## src/rtl/pipe_pkg.sv

```systemverilog
// -----------------------------------------------------------------------------
// pipe_pkg
// Shared definitions for the pipeline stage register family.
//   skid_state_t   : occupancy state of a skid stage
//                    S_EMPTY - nothing held
//                    S_FULL  - main register holds valid data
//                    S_SKID  - main and skid registers both hold valid data
//   PIPE_DEF_WIDTH : default payload width of a stage
// -----------------------------------------------------------------------------
package pipe_pkg;

    localparam int PIPE_DEF_WIDTH = 32;

    typedef enum logic [1:0] {
        S_EMPTY = 2'd0,
        S_FULL  = 2'd1,
        S_SKID  = 2'd2
    } skid_state_t;

endpackage

```

## src/rtl/pipe_skid_reg_sat_counter.sv

```systemverilog
// -----------------------------------------------------------------------------
// sat_counter
// Free-running up counter that stops at its all-ones value instead of
// wrapping. Only an asynchronous reset clears it.
// Ports:
//   clk   in  1  clock
//   rst   in  1  asynchronous active-high reset, clears count
//   inc   in  1  advance the count by one this cycle
//   count out W  current count, saturates at 2^W-1
// -----------------------------------------------------------------------------
module sat_counter #(
    parameter int W = 16
) (
    input  logic         clk,
    input  logic         rst,
    input  logic         inc,
    output logic [W-1:0] count
);

    logic [W-1:0] r_count;
    logic         w_at_max;

    assign w_at_max = (r_count == {W{1'b1}});

    always_ff @(posedge clk or posedge rst) begin
        if (rst) begin
            r_count <= '0;
        end else if (inc && !w_at_max) begin
            r_count <= r_count + 1'b1;
        end
    end

    assign count = r_count;

endmodule

```

## src/rtl/pipe_skid_reg.sv

```systemverilog
// -----------------------------------------------------------------------------
// pipe_skid_reg
// Parametrised pipeline stage register with valid/ready handshake, synchronous
// flush and a one-entry skid buffer. in_ready is derived from registered state
// (plus flush/rst) only, so there is no combinational path from out_ready to
// in_ready, yet one transfer per cycle is sustained while out_ready=1.
//
// Optional feature, macro PIPE_STALL_CNT_EN:
//   defined   -> stall_cnt counts cycles with out_valid=1 & out_ready=0,
//                saturating at 2^CNT_W-1, cleared only by rst.
//   undefined -> stall_cnt is tied to 0 and no counter is built.
//
// Parameters:
//   WIDTH     payload width
//   RESET_VAL value loaded into main/skid registers on reset and flush
//   CNT_W     stall counter width
// Ports:
//   clk       in   1      clock
//   rst       in   1      asynchronous active-high reset
//   flush     in   1      synchronous flush, drops held and incoming data
//   in_valid  in   1      upstream has data
//   in_data   in   WIDTH  upstream payload
//   in_ready  out  1      stage accepts data this cycle
//   out_valid out  1      stage holds valid data
//   out_data  out  WIDTH  payload presented downstream (main register)
//   out_ready in   1      downstream accepts data this cycle
//   stall_cnt out  CNT_W  backpressure cycle count
// -----------------------------------------------------------------------------
module pipe_skid_reg
    import pipe_pkg::*;
#(
    parameter int               WIDTH     = PIPE_DEF_WIDTH,
    parameter logic [WIDTH-1:0] RESET_VAL = '0,
    parameter int               CNT_W     = 16
) (
    input  logic             clk,
    input  logic             rst,
    input  logic             flush,
    input  logic             in_valid,
    input  logic [WIDTH-1:0] in_data,
    output logic             in_ready,
    output logic             out_valid,
    output logic [WIDTH-1:0] out_data,
    input  logic             out_ready,
    output logic [CNT_W-1:0] stall_cnt
);

    skid_state_t      r_state;
    logic [WIDTH-1:0] r_main;
    logic [WIDTH-1:0] r_skid;

    skid_state_t      w_state_nxt;
    logic [WIDTH-1:0] w_main_nxt;
    logic [WIDTH-1:0] w_skid_nxt;
    logic             w_in_ready;
    logic             w_out_valid;
    logic             w_in_fire;
    logic             w_out_fire;

    // Ready depends only on occupancy: the skid slot must be free so that a
    // beat accepted now always has somewhere to land even if the downstream
    // stalls in the same cycle.
    assign w_in_ready  = (r_state != S_SKID) && !flush && !rst;
    assign w_out_valid = (r_state != S_EMPTY);
    assign w_in_fire   = in_valid && w_in_ready;
    assign w_out_fire  = w_out_valid && out_ready;

    always_comb begin
        w_state_nxt = r_state;
        w_main_nxt  = r_main;
        w_skid_nxt  = r_skid;
        if (flush) begin
            // Any out_fire this cycle still completes downstream; everything
            // held or arriving is dropped.
            w_state_nxt = S_EMPTY;
            w_main_nxt  = RESET_VAL;
            w_skid_nxt  = RESET_VAL;
        end else begin
            case (r_state)
                S_EMPTY: begin
                    if (w_in_fire) begin
                        w_state_nxt = S_FULL;
                        w_main_nxt  = in_data;
                    end
                end
                S_FULL: begin
                    if (w_in_fire && w_out_fire) begin
                        w_main_nxt = in_data;
                    end else if (w_in_fire) begin
                        // Downstream stalled: park the new beat behind main.
                        w_state_nxt = S_SKID;
                        w_skid_nxt  = in_data;
                    end else if (w_out_fire) begin
                        w_state_nxt = S_EMPTY;
                    end
                end
                S_SKID: begin
                    // Skid drains into main so ordering is preserved.
                    if (w_out_fire) begin
                        w_state_nxt = S_FULL;
                        w_main_nxt  = r_skid;
                    end
                end
                default: begin
                    w_state_nxt = S_EMPTY;
                end
            endcase
        end
    end

    always_ff @(posedge clk or posedge rst) begin
        if (rst) begin
            r_state <= S_EMPTY;
            r_main  <= RESET_VAL;
            r_skid  <= RESET_VAL;
        end else begin
            r_state <= w_state_nxt;
            r_main  <= w_main_nxt;
            r_skid  <= w_skid_nxt;
        end
    end

    assign in_ready  = w_in_ready;
    assign out_valid = w_out_valid;
    assign out_data  = r_main;

`ifdef PIPE_STALL_CNT_EN
    logic w_stall_inc;

    assign w_stall_inc = w_out_valid && !out_ready;

    sat_counter #(
        .W (CNT_W)
    ) u_stall_cnt (
        .clk   (clk),
        .rst   (rst),
        .inc   (w_stall_inc),
        .count (stall_cnt)
    );
`else
    assign stall_cnt = '0;
`endif

endmodule

```

## config.mk

```make
export PLATFORM = asap7
export DESIGN_NAME = pipe_skid_reg
export DESIGN_NICKNAME = d
export VERILOG_FILES = /design/src/rtl/pipe_pkg.sv /design/src/rtl/pipe_skid_reg_sat_counter.sv /design/src/rtl/pipe_skid_reg.sv
export SDC_FILE = /design/constraint.sdc
export NUM_CORES = 1
export LEC_CHECK = 0
export BUFFER_PORTS_ARGS = -buffer_cell BUFx2_ASAP7_75t_R
export CORE_MARGIN = 1
export CORE_UTILIZATION = 61
export CORNER = BC
export DETAILED_ROUTE_END_ITERATION = 7
export PLACE_DENSITY = 0.88
export SYNTH_ARGS = -nofsm -noshare
export SYNTH_HDL_FRONTEND = slang
export SYNTH_SLANG_ARGS = --single-unit
```

## constraint.sdc

```tcl
# times in ps, capacitances in fF
create_clock -name clk -period 680 [get_ports clk]
set_input_delay 68 -clock clk [delete_from_list [all_inputs] [get_ports clk]]
set_output_delay 68 -clock clk [all_outputs]
set_load 0.5 [all_outputs]
```

==> results of run 1 <==
-- cells by family (layout without fill, tap and decap cells) --
logic type             after synthesis  count (layout)  share of synthesized area [%]
buffers and inverters              126             158                           13.4
AO/OA/AOI/OAI                      165             165                           29.8
AND/OR/NAND/NOR                     75              75                           12.8
flip-flops                          66              66                           43.9
other                                2              82                          0.153
-- report_power, final --
part	internal, uW	switching [uW]
sequential	103	5.21
combinational	30.1	33.4
clock	62.0	49.8
-- per-stage QoR --
step,util [%],instances,setup WS (ps)
after CTS,71.8,616,335
after floorplan,-,514,333
final,71.8,616,325
after detailed placement,69.7,600,290
after global placement,69.7,600,296
after global routing,71.8,616,315
-- placed cells by master, fill, tap and decap left out --
master                   count
BUFx8_ASAP7_75t_R            5
OR3x2_ASAP7_75t_R            2
OR2x2_ASAP7_75t_R            1
TIEHIx1_ASAP7_75t_R         66
BUFx2_ASAP7_75t_R           80
INVx2_ASAP7_75t_R            2
AND2x2_ASAP7_75t_R           1
INVx1_ASAP7_75t_R           68
TIELOx1_ASAP7_75t_R         16
NAND2x1_ASAP7_75t_R          3
AND4x1_ASAP7_75t_R          33
OA21x2_ASAP7_75t_R          96
BUFx3_ASAP7_75t_R            2
DFFASRHQNx1_ASAP7_75t_R     66
BUFx12_ASAP7_75t_R           1
OA211x2_ASAP7_75t_R          4
OA31x2_ASAP7_75t_R           1
OR5x2_ASAP7_75t_R            1
AO21x1_ASAP7_75t_R          32
OR3x1_ASAP7_75t_R            1
AND3x1_ASAP7_75t_R          32
OAI21x1_ASAP7_75t_R         32
NAND3x2_ASAP7_75t_R          1
-- worst max-delay path by stage --
| stage | from | end | slack (ps) | cells past startpoint |
|---|---|---|---|---|
| after floorplan | rst | in_ready | 333 | 2 |
| after global placement | flush | out_data[8] | 296 | 5 |
| after detailed placement | flush | out_data[4] | 290 | 5 |
| after CTS | r_state[0] | in_ready | 335 | 4 |
| after global routing | r_state[1] | r_skid[3] | 315 | 4 |
| final | r_state[1] | r_skid[3] | 325 | 4 |
-- flip-flops by register name (all words and copies together), names as in the netlist --
signal / count
r_skid: 32
out_data: 32
r_state: 2
-- cell type report --
| cell class | count | area, um^2 | share of cell area [%] |
|---|---|---|---|
| tie | 82 | 3.59 | 5.50 |
| clock buffer | 16 | 1.84 | 2.82 |
| tap | 70 | 2.04 | 3.13 |
| timing repair buffer | 72 | 5.28 | 8.10 |
| sequential | 66 | 25.0 | 38.4 |
| inverter | 70 | 3.09 | 4.74 |
| multi-input combinational | 240 | 24.3 | 37.3 |
-- metal layers --
layer	vias to the layer above	share of wire [%]	routed length, um	GRT usage [%]
M7	-	0	0	0
M6	0	0	0	0
M5	0	4.5	49	3.64
M4	62	14	153	2.87
M3	356	49	531	19.8
M2	2243	33	357	22.8
M1	1583	-	-	-
-- worst max-delay path, cell delays in order, from the launching register on --
cell and delay [ps]:
DFFASRHQNx1_ASAP7_75t_R 129, INVx1_ASAP7_75t_R 21, OR5x2_ASAP7_75t_R 126, OAI21x1_ASAP7_75t_R 21, OA21x2_ASAP7_75t_R 20
==> report_table.html, run 1 <==
<table>
<tr><th>Metric</th><th>Value</th></tr>
<tr><th colspan="2">Status</th></tr>
<tr><td>Result of the run</td><td>finished, final reports clean</td></tr>
<tr><th colspan="2">STA</th></tr>
<tr><td>Final hold vios</td><td>0</td></tr>
<tr><td>Slew @ Worst Pin</td><td>242 ps</td></tr>
<tr><td>Final critical delay including setup and external delays</td><td>355 ps</td></tr>
<tr><td>Final number of setup-violating endpoints</td><td>0</td></tr>
<tr><td>RSZ-0062 raised after global routing</td><td>no</td></tr>
<tr><td>Post-Route Hold Slack</td><td>34.9 ps</td></tr>
<tr><td>Slew Viols, Final</td><td>0</td></tr>
<tr><td>Aggregate negative setup slack</td><td>0 ps</td></tr>
<tr><td>Worst Clk Skew</td><td>4.73 ps</td></tr>
<tr><td>Max Fclk</td><td>2810 MHz</td></tr>
<tr><td>Final worst-path cycle share</td><td>52.2%</td></tr>
<tr><td>Relative slew slack</td><td>24.5%</td></tr>
<tr><th colspan="2">Place</th></tr>
<tr><td>Half-perimeter wire length after placement</td><td>738 um</td></tr>
<tr><td>Instance area after placement</td><td>63.4 um^2</td></tr>
<tr><td>Final estimated routing congestion in global placement</td><td>0.536</td></tr>
<tr><td>Port bufs</td><td>70</td></tr>
<tr><th colspan="2">CTS</th></tr>
<tr><td>Number of clock sinks</td><td>66</td></tr>
<tr><td>H-tree levels</td><td>3</td></tr>
<tr><td>Hold-fix buffer count after cts</td><td>0</td></tr>
<tr><td>Gates resized, CTS repair</td><td>0</td></tr>
<tr><td>Setup bufs post-CTS</td><td>0</td></tr>
<tr><td>CTS buffer count</td><td>9</td></tr>
<tr><td>Clock tree from TritonCTS</td><td>built</td></tr>
<tr><td>Clock insertion delay at the later pin of the skew report</td><td>46 ps</td></tr>
<tr><td>Clock-pin slew reported for the worst setup and hold paths after clock tree synthesis</td><td>24 ps</td></tr>
<tr><td>Root buf cell</td><td>BUFx2_ASAP7_75t_R</td></tr>
<tr><td>Maximum buffer depth of the clock tree</td><td>2</td></tr>
<tr><th colspan="2">Yosys</th></tr>
<tr><td>Proportion of synthesized flip-flops having asynchronous set or reset</td><td>100%</td></tr>
<tr><td>Dominant cells by area after synthesis</td><td>DFFASRHQNx1_ASAP7_75t_R (44%), OA21x2_ASAP7_75t_R (17%), OAI21x1_ASAP7_75t_R (6.5%)</td></tr>
<tr><td>Most instantiated cells after synthesis</td><td>OA21x2_ASAP7_75t_R (96), INVx1_ASAP7_75t_R (69), DFFASRHQNx1_ASAP7_75t_R (66)</td></tr>
<tr><td>Top-area cell type share of the netlist area</td><td>43.9%</td></tr>
<tr><td>Gate count after technology mapping</td><td>434</td></tr>
<tr><td>Seq/Total Area, Yosys</td><td>43.9%</td></tr>
<tr><td>Cell taking the most area after synthesis</td><td>DFFASRHQNx1_ASAP7_75t_R</td></tr>
<tr><td>Synth unique cells</td><td>22</td></tr>
<tr><td>Most common flop cell mapped by yosys</td><td>DFFASRHQNx1_ASAP7_75t_R</td></tr>
<tr><td>Synth warnings</td><td>1</td></tr>
<tr><td>Most frequent cell after synthesis</td><td>OA21x2_ASAP7_75t_R</td></tr>
<tr><td>Netlist Area Pre-Place</td><td>57.1 um^2</td></tr>
<tr><td>Post-synthesis sequential element count</td><td>66</td></tr>
<tr><td>Mean cell area of the mapped netlist</td><td>0.131 um^2</td></tr>
<tr><th colspan="2">Global routing</th></tr>
<tr><td>Wire length of the first global-routing pass</td><td>1.78 mm</td></tr>
<tr><td>Via count of the first global-routing pass</td><td>3852</td></tr>
<tr><td>Global route total overflow</td><td>0</td></tr>
<tr><td>Tot GR Track Use</td><td>10.0%</td></tr>
<tr><td>Pin count of the biggest net entering global routing</td><td>70</td></tr>
<tr><th colspan="2">Drt</th></tr>
<tr><td>Detailed-router iteration count before antenna repair</td><td>3</td></tr>
<tr><td>Initial DRC count</td><td>131</td></tr>
<tr><td>Via total after detailed routing</td><td>4244</td></tr>
<tr><td>Vias per inst</td><td>6.89</td></tr>
<tr><td>DRC viols</td><td>0</td></tr>
<tr><td>Total Wirelength</td><td>1.09 mm</td></tr>
<tr><td>Avg WL per Cell</td><td>1.77 um</td></tr>
<tr><td>Antenna Nets Post-Route</td><td>0</td></tr>
<tr><th colspan="2">Setup path</th></tr>
<tr><td>Register-to-register setup slack</td><td>325 ps</td></tr>
<tr><td>Reg-to-reg startpoint</td><td>r_state[1]</td></tr>
<tr><td>Kind of critical path</td><td>reg -&gt; reg</td></tr>
<tr><td>CP endpoint kind</td><td>flop</td></tr>
<tr><td>Nature of the critical path startpoint</td><td>flop</td></tr>
<tr><td>R2r endpoint</td><td>r_skid[3]</td></tr>
<tr><td>Req. time, crit path</td><td>711 ps</td></tr>
<tr><td>Largest fanout on the critical path</td><td>64</td></tr>
<tr><td>Number of cell instances on the worst register-to-register path</td><td>4</td></tr>
<tr><td>Arrival time of the worst setup path</td><td>386 ps</td></tr>
<tr><th colspan="2">Floorplan</th></tr>
<tr><td>Number of ports placed on the die boundary</td><td>87</td></tr>
<tr><td>Die height</td><td>11.7 um</td></tr>
<tr><td>Starting Density</td><td>62.8%</td></tr>
<tr><td>Width of the die</td><td>11.7 um</td></tr>
<tr><td>Standard-cell row count</td><td>35</td></tr>
<tr><td>Core outline area</td><td>90.8 um^2</td></tr>
<tr><td>Die ar.</td><td>136 um^2</td></tr>
<tr><th colspan="2">Min path</th></tr>
<tr><td>Start point of the worst hold path</td><td>in_data[6]</td></tr>
<tr><td>Hold-critical path depth</td><td>2</td></tr>
<tr><td>Capture endpoint of the worst hold path</td><td>r_skid[6]</td></tr>
<tr><td>Worst min-delay path category</td><td>in -&gt; reg</td></tr>
<tr><th colspan="2">Finish</th></tr>
<tr><td>Final design area excluding fillers</td><td>65.2 um^2</td></tr>
<tr><td>FILL cells</td><td>476</td></tr>
<tr><td>Net count, final</td><td>578</td></tr>
<tr><td>Area overhead of the layout relative to synthesis</td><td>14.3%</td></tr>
<tr><td>Number of antenna cells inserted</td><td>0</td></tr>
<tr><td>Proportion of layout cells with a drive suffix above 1</td><td>36.1%</td></tr>
<tr><th colspan="2">Run</th></tr>
<tr><td>Maximum capacitance violations</td><td>0</td></tr>
<tr><th colspan="2">Pwr</th></tr>
<tr><td>Max VDD drop</td><td>1270 uV</td></tr>
<tr><td>LEAKAGE</td><td>0.0300 uW</td></tr>
<tr><td>Total design power</td><td>283 uW</td></tr>
<tr><td>Power per Cell Area</td><td>4340 nW/um^2</td></tr>
</table>
Power figures use the tool's default switching activity.
==> run 2: changes to the inputs <==
Settings changed: CORE_UTILIZATION 61 to 51, PLACE_DENSITY 0.88 to 0.79.
Clock period 680 ps to 300 ps, I/O delays scaled along.
==> run 2 against run 1 <==
Worst hold slack got worse by 30 ps. Sequential share of layout area fell by 1.8 points. Largest power group is now sequential cells. Clock power rose by 95%. Critical endpoint is now in_ready. Critical path type is now reg -> out. Core utilization fell by 8.5 points. Highest routed layer unchanged. Combinational power rose by 150%. Worst setup slack got worse by 290 ps.
==> report_table.html, run 2 (synthesis results as in run 1) <==
<table>
<tr><th>Metric</th><th>Value</th></tr>
<tr><th colspan="2">Status</th></tr>
<tr><td>Result of the run</td><td>finished, final reports clean</td></tr>
<tr><th colspan="2">Setup path</th></tr>
<tr><td>CP endpoint kind</td><td>primary output</td></tr>
<tr><td>Count of buffering cells on the critical path with inverters included</td><td>3 (+2)</td></tr>
<tr><td>Worst path max stage delay</td><td>78 ps (-51 ps)</td></tr>
<tr><td>Register-to-register setup slack</td><td>58 ps (-267 ps)</td></tr>
<tr><td>Kind of critical path</td><td>reg -&gt; out</td></tr>
<tr><td>Number of cell instances on the worst register-to-register path</td><td>4 (unchanged)</td></tr>
<tr><td>Cell at the slowest stage of the critical path</td><td>DFFASRHQNx1_ASAP7_75t_R</td></tr>
<tr><td>Reg-to-reg startpoint</td><td>r_state[0]</td></tr>
<tr><td>Arrival time of the worst setup path</td><td>232 ps (-154 ps)</td></tr>
<tr><td>Cell chain of the critical path</td><td>INVx1, BUFx3, OA211x2, BUFx2</td></tr>
<tr><td>Largest fanout on the critical path</td><td>35 (-45%)</td></tr>
<tr><td>Nature of the critical path startpoint</td><td>flop</td></tr>
<tr><td>Req. time, crit path</td><td>270 ps (-441 ps)</td></tr>
<tr><td>Delay-heaviest family, CP</td><td>flip-flops</td></tr>
<tr><td>R2r endpoint</td><td>r_skid[17]</td></tr>
<tr><th colspan="2">Min path</th></tr>
<tr><td>Worst min-delay path category</td><td>in -&gt; async</td></tr>
<tr><th colspan="2">CTS</th></tr>
<tr><td>Clock insertion delay at the later pin of the skew report</td><td>46 ps (about the same)</td></tr>
<tr><td>Maximum buffer depth of the clock tree</td><td>2 (unchanged)</td></tr>
<tr><td>Setup bufs post-CTS</td><td>0 (unchanged)</td></tr>
<tr><td>Clock tree from TritonCTS</td><td>built</td></tr>
<tr><td>CTS buffer count</td><td>9 (unchanged)</td></tr>
<tr><td>Clock-pin slew reported for the worst setup and hold paths after clock tree synthesis</td><td>24 ps (about the same)</td></tr>
<tr><td>H-tree levels</td><td>3 (unchanged)</td></tr>
<tr><td>Number of clock sinks</td><td>66 (unchanged)</td></tr>
<tr><td>Root buf cell</td><td>BUFx2_ASAP7_75t_R</td></tr>
<tr><th colspan="2">Finish</th></tr>
<tr><td>Final standard cell count with taps included and fillers excluded</td><td>666 (+8.1%)</td></tr>
<tr><td>FILL cells</td><td>584 (+23%)</td></tr>
<tr><td>FF+latch area</td><td>25.0 um^2 (unchanged)</td></tr>
<tr><td>Area of the multi-input gates</td><td>24.3 um^2 (unchanged)</td></tr>
<tr><td>Proportion of layout cells with a drive suffix above 1</td><td>40.8% (+4.8 points)</td></tr>
<tr><td>Number of antenna cells inserted</td><td>0 (unchanged)</td></tr>
<tr><td>Area overhead of the layout relative to synthesis</td><td>19.9%</td></tr>
<tr><td>Most used cells in the layout excluding fill and tap cells</td><td>BUFx2_ASAP7_75t_R (115), OA21x2_ASAP7_75t_R (96), INVx1_ASAP7_75t_R (68)</td></tr>
<tr><td>Most common cell after layout, fill and taps aside</td><td>BUFx2_ASAP7_75t_R</td></tr>
<tr><td>Net count, final</td><td>622 (+7.6%)</td></tr>
<tr><th colspan="2">STA</th></tr>
<tr><td>Max Fclk</td><td>3810 MHz</td></tr>
<tr><td>Worst Clk Skew</td><td>3.45 ps (-1.28 ps)</td></tr>
<tr><td>Final hold vios</td><td>0 (unchanged)</td></tr>
<tr><td>Slew @ Worst Pin</td><td>129 ps (-113 ps)</td></tr>
<tr><td>Relative slew slack</td><td>59.7% (+35 points)</td></tr>
<tr><td>Final critical delay including setup and external delays</td><td>262 ps</td></tr>
<tr><td>Aggregate negative setup slack</td><td>0 ps (unchanged)</td></tr>
<tr><td>RSZ-0062 raised after global routing</td><td>no</td></tr>
<tr><td>Final number of setup-violating endpoints</td><td>0 (unchanged)</td></tr>
<tr><td>Slew Viols, Final</td><td>0 (unchanged)</td></tr>
<tr><td>Final worst-path cycle share</td><td>87.5%</td></tr>
<tr><th colspan="2">Drt</th></tr>
<tr><td>M3 WL</td><td>644 um (+21%)</td></tr>
<tr><td>DRC viols</td><td>0 (unchanged)</td></tr>
<tr><td>Avg WL per Cell</td><td>1.84 um (+4.0%)</td></tr>
<tr><td>Initial DRC count</td><td>118 (-9.9%)</td></tr>
<tr><td>Antenna Nets Post-Route</td><td>0 (unchanged)</td></tr>
<tr><td>Detailed-router iteration count before antenna repair</td><td>3 (unchanged)</td></tr>
<tr><td>WL M2</td><td>405 um (+13%)</td></tr>
<tr><td>Vias per inst</td><td>6.75 (-2.1%)</td></tr>
<tr><td>Routed length on M4</td><td>128 um (-16%)</td></tr>
<tr><td>Via total after detailed routing</td><td>4494 (+5.9%)</td></tr>
<tr><td>Total Wirelength</td><td>1.23 mm (+12%)</td></tr>
<tr><th colspan="2">Global routing</th></tr>
<tr><td>Pin count of the biggest net entering global routing</td><td>43 (-39%)</td></tr>
<tr><td>Via count of the first global-routing pass</td><td>4335 (+13%)</td></tr>
<tr><td>Wire length of the first global-routing pass</td><td>1.98 mm (+11%)</td></tr>
<tr><td>Tot GR Track Use</td><td>9.48% (-0.52 points)</td></tr>
<tr><td>Global route total overflow</td><td>0 (unchanged)</td></tr>
<tr><th colspan="2">Run</th></tr>
<tr><td>Maximum capacitance violations</td><td>0 (unchanged)</td></tr>
<tr><th colspan="2">Pwr</th></tr>
<tr><td>LEAKAGE</td><td>0.0324 uW (+8.0%)</td></tr>
<tr><td>Power per Cell Area</td><td>9030 nW/um^2 (+110%)</td></tr>
<tr><td>Max VDD drop</td><td>3410 uV (+170%)</td></tr>
<tr><th colspan="2">Floorplan</th></tr>
<tr><td>Width of the die</td><td>12.6 um (+7.8%)</td></tr>
<tr><td>Core outline area</td><td>108 um^2 (+19%)</td></tr>
<tr><td>Number of ports placed on the die boundary</td><td>87 (unchanged)</td></tr>
<tr><td>Starting Density</td><td>52.8% (-10 points)</td></tr>
<tr><td>Die ar.</td><td>158 um^2 (+16%)</td></tr>
<tr><td>Die height</td><td>12.6 um (+7.8%)</td></tr>
<tr><td>Standard-cell row count</td><td>38 (+8.6%)</td></tr>
<tr><th colspan="2">Place</th></tr>
<tr><td>Half-perimeter wire length after placement</td><td>812 um (+10%)</td></tr>
<tr><td>Final estimated routing congestion in global placement</td><td>0.516 (-3.7%)</td></tr>
<tr><td>Port bufs</td><td>70 (unchanged)</td></tr>
<tr><td>Placed Cells</td><td>618 (+3.0%)</td></tr>
</table>
## run 2: cell types whose count changed in the layout (fill, tap and decap cells not counted)
cell / delta
BUFx2_ASAP7_75t_R: +35
BUFx3_ASAP7_75t_R: +12
BUFx8_ASAP7_75t_R: -5
BUFx12_ASAP7_75t_R: +1
INVx3_ASAP7_75t_R: +1
## run 2: stage by stage
stage,utilization (%),total power (uW),hold slack (ps),area (um^2),worst slack [ps]
3_5_place_dp,59.8,397,47.9,64.6,70.7
3_3_place_gp,59.8,395,47.8,64.6,72.6
4_1_cts,63.3,620,6.06,68.4,37.8
2_1_floorplan,-,362,34.9,60.6,29.0
6_report,63.3,617,5.34,68.4,37.6
5_1_grt,63.3,640,4.30,68.4,29.2
## run 2: cell type report
class | instances | share of cell area (%)
Tie cell | 82 | 5.24
Clock inverter | 1 | 0.107
Timing Repair Buffer | 116 | 12.7
Tap cell | 76 | 3.24
Multi-Input combinational cell | 240 | 35.6
Inverter | 70 | 4.52
Clock buffer | 15 | 2.07
Sequential cell | 66 | 36.6
## run 2: where the power goes
| group | total (uW) | internal [uW] | switching, uW |
|---|---|---|---|
| clock network | 218 | 103 | 115 |
| logic | 158 | 75.9 | 82.1 |
| registers | 242 | 232 | 9.10 |
## run 2: worst max-delay path by stage
stage	start	end	slack [ps]	depth (start not counted)
2_1_floorplan	rst	in_ready	29	2
3_3_place_gp	r_state[1]	out_data[27]	73	4
3_5_place_dp	r_state[1]	out_data[1]	71	4
4_1_cts	r_state[0]	in_ready	38	4
5_1_grt	r_state[0]	in_ready	29	4
6_report	r_state[0]	in_ready	38	4
## run 2: timing repair
item | in CTS | in global routing
setup endpoints to repair | 0 | 0
resized for setup | 0 | 0
hold buffers | 32 | 0
hold endpoints to repair | 32 | 0
## run 2: worst register-to-register path, stage delays in order (launching register included)
cell,delay (ps)
DFFASRHQNx1_ASAP7_75t_R,78
OR5x2_ASAP7_75t_R,52
BUFx3_ASAP7_75t_R,41
OAI21x1_ASAP7_75t_R,39
OA21x2_ASAP7_75t_R,18
## run 2: per-layer routing
metal / GRT usage, % / vias to the layer above / part of all wire, %
M1: - / 1671 / -
M2: 19.7 / 2440 / 33
M3: 20.6 / 320 / 52
M4: 2.10 / 63 / 10
M5: 3.77 / 0 / 4.1
M6: 0 / 0 / 0
M7: 0 / - / 0
==> run 3: changes to the inputs <==
--- a/config.mk
+++ b/config.mk
@@ -11,4 +11,5 @@
 export CORNER = BC
 export DETAILED_ROUTE_END_ITERATION = 7
+export GPL_TIMING_DRIVEN = 0
 export PLACE_DENSITY = 0.79
 export SYNTH_ARGS = -nofsm -noshare
==> constraint.sdc (replaced) <==
# times in ps, capacitances in fF
create_clock -name clk -period 300 [get_ports clk]
set_input_delay 30 -clock clk [delete_from_list [all_inputs] [get_ports clk]]
set_output_delay 30 -clock clk [all_outputs]
set_load 10 [all_outputs]
==> run 3 against run 2 <==
Worst setup slack improved by 14 ps. Critical path type unchanged. Sequential share of layout area is 1.8 points lower. Largest power group is now combinational cells. Final area increased by 5.3%. Largest cell class unchanged. Global-route usage is 0.40 points higher. Worst hold slack got worse by 1.3 ps.
==> report_table.html, run 3 (synthesis results as in run 1) <==
<table>
<tr><th>Metric</th><th>Value</th></tr>
<tr><th colspan="2">Status</th></tr>
<tr><td>Result of the run</td><td>finished, final reports clean</td></tr>
<tr><th colspan="2">Floorplan</th></tr>
<tr><td>Starting Density</td><td>52.8% (unchanged)</td></tr>
<tr><td>Standard-cell row count</td><td>38 (unchanged)</td></tr>
<tr><td>Core outline area</td><td>108 um^2 (unchanged)</td></tr>
<tr><td>Die height</td><td>12.6 um (unchanged)</td></tr>
<tr><td>Number of ports placed on the die boundary</td><td>87 (unchanged)</td></tr>
<tr><td>Die ar.</td><td>158 um^2 (unchanged)</td></tr>
<tr><td>Width of the die</td><td>12.6 um (unchanged)</td></tr>
<tr><th colspan="2">Drt</th></tr>
<tr><td>DRC viols</td><td>0 (unchanged)</td></tr>
<tr><td>Via total after detailed routing</td><td>4617 (+2.7%)</td></tr>
<tr><td>Initial DRC count</td><td>90 (-24%)</td></tr>
<tr><td>Detailed-router iteration count before antenna repair</td><td>3 (unchanged)</td></tr>
<tr><td>Uppermost layer routed</td><td>M5</td></tr>
<tr><td>Antenna Nets Post-Route</td><td>0 (unchanged)</td></tr>
<tr><td>Vias per inst</td><td>6.52 (-3.4%)</td></tr>
<tr><td>Avg WL per Cell</td><td>1.79 um (-3.0%)</td></tr>
<tr><td>WL M2</td><td>432 um (+6.7%)</td></tr>
<tr><td>M3 WL</td><td>635 um (-1.4%)</td></tr>
<tr><td>Total Wirelength</td><td>1.27 mm (+3.1%)</td></tr>
<tr><td>Routed length on M4</td><td>138 um (+7.8%)</td></tr>
<tr><th colspan="2">Setup path</th></tr>
<tr><td>Count of buffering cells on the critical path with inverters included</td><td>4 (+1)</td></tr>
<tr><td>Cell chain of the critical path</td><td>BUFx3, INVx1, BUFx2, OA211x2, BUFx2</td></tr>
<tr><td>Req. time, crit path</td><td>270 ps (about the same)</td></tr>
<tr><td>Nature of the critical path startpoint</td><td>flop</td></tr>
<tr><td>Delay-heaviest family, CP</td><td>buffers and inverters</td></tr>
<tr><td>Arrival time of the worst setup path</td><td>218 ps (-14 ps)</td></tr>
<tr><td>Cell type with the highest occurrence count on the critical path</td><td>BUFx2_ASAP7_75t_R</td></tr>
<tr><td>CP endpoint kind</td><td>primary output</td></tr>
<tr><td>Worst path max stage delay</td><td>43 ps (-36 ps)</td></tr>
<tr><td>Kind of critical path</td><td>reg -&gt; out</td></tr>
<tr><td>Largest fanout on the critical path</td><td>10 (-71%)</td></tr>
<tr><td>Cell at the slowest stage of the critical path</td><td>DFFASRHQNx1_ASAP7_75t_R</td></tr>
<tr><th colspan="2">Pwr</th></tr>
<tr><td>Share of power burned in registers</td><td>33.9% (-5.2 points)</td></tr>
<tr><td>Power per Cell Area</td><td>9810 nW/um^2 (+8.7%)</td></tr>
<tr><td>Net switching component of the power</td><td>282 uW (+37%)</td></tr>
<tr><td>Cell internal power dissipation</td><td>425 uW (+3.2%)</td></tr>
<tr><td>Total design power</td><td>706 uW (+14%)</td></tr>
<tr><td>LEAKAGE</td><td>0.0365 uW (+12%)</td></tr>
<tr><td>Combinational share of power</td><td>34.6% (+9.0 points)</td></tr>
<tr><td>Max VDD drop</td><td>4630 uV (+35%)</td></tr>
<tr><td>Portion of total power attributed to the clock network</td><td>31.5% (-3.8 points)</td></tr>
<tr><td>Switching portion of total power</td><td>39.9% (+6.5 points)</td></tr>
<tr><th colspan="2">STA</th></tr>
<tr><td>Slew Viols, Final</td><td>0 (unchanged)</td></tr>
<tr><td>Final worst-path cycle share</td><td>82.8% (-4.7 points)</td></tr>
<tr><td>Slew @ Worst Pin</td><td>107 ps (-21.7 ps)</td></tr>
<tr><td>Final critical delay including setup and external delays</td><td>248 ps (-14.0 ps)</td></tr>
<tr><td>Relative slew slack</td><td>66.5% (+6.8 points)</td></tr>
<tr><td>RSZ-0062 raised after global routing</td><td>no</td></tr>
<tr><td>Worst Slack Setup Final</td><td>51.6 ps (+14.0 ps)</td></tr>
<tr><td>Max Fclk</td><td>4030 MHz (+5.6%)</td></tr>
<tr><td>Final number of setup-violating endpoints</td><td>0 (unchanged)</td></tr>
<tr><td>Worst Clk Skew</td><td>4.48 ps (+1.02 ps)</td></tr>
<tr><td>Final hold vios</td><td>0 (unchanged)</td></tr>
<tr><th colspan="2">Finish</th></tr>
<tr><td>Number of antenna cells inserted</td><td>0 (unchanged)</td></tr>
<tr><td>Final standard cell count with taps included and fillers excluded</td><td>708 (+6.3%)</td></tr>
<tr><td>FF+latch area</td><td>25.0 um^2 (unchanged)</td></tr>
<tr><td>FILL cells</td><td>583 (-0.17%)</td></tr>
<tr><td>Most used cells in the layout excluding fill and tap cells</td><td>BUFx2_ASAP7_75t_R (153), OA21x2_ASAP7_75t_R (96), INVx1_ASAP7_75t_R (68)</td></tr>
<tr><td>Proportion of layout cells with a drive suffix above 1</td><td>44.6% (+3.8 points)</td></tr>
<tr><td>Area overhead of the layout relative to synthesis</td><td>26.2%</td></tr>
<tr><td>Util after Layout</td><td>66.6% (+3.3 points)</td></tr>
<tr><td>Area of the multi-input gates</td><td>24.3 um^2 (about the same)</td></tr>
<tr><td>Net count, final</td><td>664 (+6.8%)</td></tr>
<tr><td>Most common cell after layout, fill and taps aside</td><td>BUFx2_ASAP7_75t_R</td></tr>
<tr><th colspan="2">Run</th></tr>
<tr><td>Maximum capacitance violations</td><td>0 (unchanged)</td></tr>
<tr><th colspan="2">CTS</th></tr>
<tr><td>Clock-pin slew reported for the worst setup and hold paths after clock tree synthesis</td><td>25 ps (about the same)</td></tr>
<tr><td>Clock tree from TritonCTS</td><td>built</td></tr>
<tr><td>CTS buffer count</td><td>9 (unchanged)</td></tr>
<tr><td>Gates resized, CTS repair</td><td>0 (unchanged)</td></tr>
<tr><td>Number of clock sinks</td><td>66 (unchanged)</td></tr>
<tr><td>Clock insertion delay at the later pin of the skew report</td><td>46 ps (about the same)</td></tr>
<tr><td>Maximum buffer depth of the clock tree</td><td>2 (unchanged)</td></tr>
<tr><td>Setup bufs post-CTS</td><td>0 (unchanged)</td></tr>
<tr><td>Root buf cell</td><td>BUFx2_ASAP7_75t_R</td></tr>
<tr><td>Hold-fix buffer count after cts</td><td>32 (unchanged)</td></tr>
<tr><td>H-tree levels</td><td>3 (unchanged)</td></tr>
<tr><th colspan="2">Global routing</th></tr>
<tr><td>Global route total overflow</td><td>0 (unchanged)</td></tr>
<tr><td>Wire length of the first global-routing pass</td><td>2.04 mm (+3.2%)</td></tr>
<tr><td>Via count of the first global-routing pass</td><td>4329 (-0.14%)</td></tr>
<tr><td>Pin count of the biggest net entering global routing</td><td>42 (-2.3%)</td></tr>
<tr><td>Tot GR Track Use</td><td>9.88% (+0.40 points)</td></tr>
<tr><th colspan="2">Place</th></tr>
<tr><td>Placed Cells</td><td>660 (+6.8%)</td></tr>
<tr><td>Half-perimeter wire length after placement</td><td>915 um (+13%)</td></tr>
<tr><td>Final estimated routing congestion in global placement</td><td>0.524 (+1.6%)</td></tr>
<tr><td>Port bufs</td><td>69 (-1.4%)</td></tr>
<tr><td>Worst setup slack before clock tree synthesis</td><td>83.3 ps (+12.6 ps)</td></tr>
<tr><th colspan="2">Min path</th></tr>
<tr><td>Worst min-delay path category</td><td>in -&gt; reg</td></tr>
</table>
[run 3: final timing paths]
path | from | to | slack [ps] | cells after the start
worst max-delay path | r_state[0] | in_ready | 52 | 5
worst min-delay path | flush | r_skid[29] | 4 | 3
worst max register to register | r_state[0] | out_data[20] | 96 | 6
worst min register to register | r_skid[20] | r_skid[20] | 49 | 2
max in group asynchronous | rst | out_data[1] | 227 | 3
min in group asynchronous | rst | out_data[17] | 5 | 2
[run 3: area by class of cell]
| class | count | area share, % |
|---|---|---|
| Buffer | 56 | 6.32 |
| Clock buffer | 15 | 2.03 |
| Clock inverter | 1 | 0.101 |
| Inverter | 70 | 4.29 |
| Multi-Input combinational cell | 240 | 33.8 |
| Sequential cell | 66 | 34.8 |
| Tap cell | 76 | 3.08 |
| Tie cell | 82 | 4.98 |
| Timing Repair Buffer | 102 | 10.7 |
[run 3: power groups by stage]
stage                     clock, uW  combinational [uW]  sequential (uW)
after floorplan                   0                 188              246
after global placement            0                 231              247
after detailed placement          0                 234              247
after CTS                       224                 244              240
after global routing            234                 253              241
final                           222                 244              240
[run 3: tightest hold or removal path, cell delays in order]
cell,delay (ps)
BUFx3_ASAP7_75t_R,14
OAI21x1_ASAP7_75t_R,7
OA21x2_ASAP7_75t_R,12
[run 3: metrics by stage]
stage	hold WS, ps	setup TNS [ps]	cell area [um^2]
after floorplan	34.9	0	60.6
after global placement	47.9	-85.7	67.8
after detailed placement	47.8	0	68.1
after CTS	2.34	0	72.0
after global routing	0.272	0	72.0
final	4.05	0	72.0
[run 3: routing by layer]
layer  track usage (%)  vias up
M6                   0        0
M1                   -     1756
M4                2.71       71
M5                4.10        0
M3                20.2      351
M2                21.4     2439
M7                   0        -
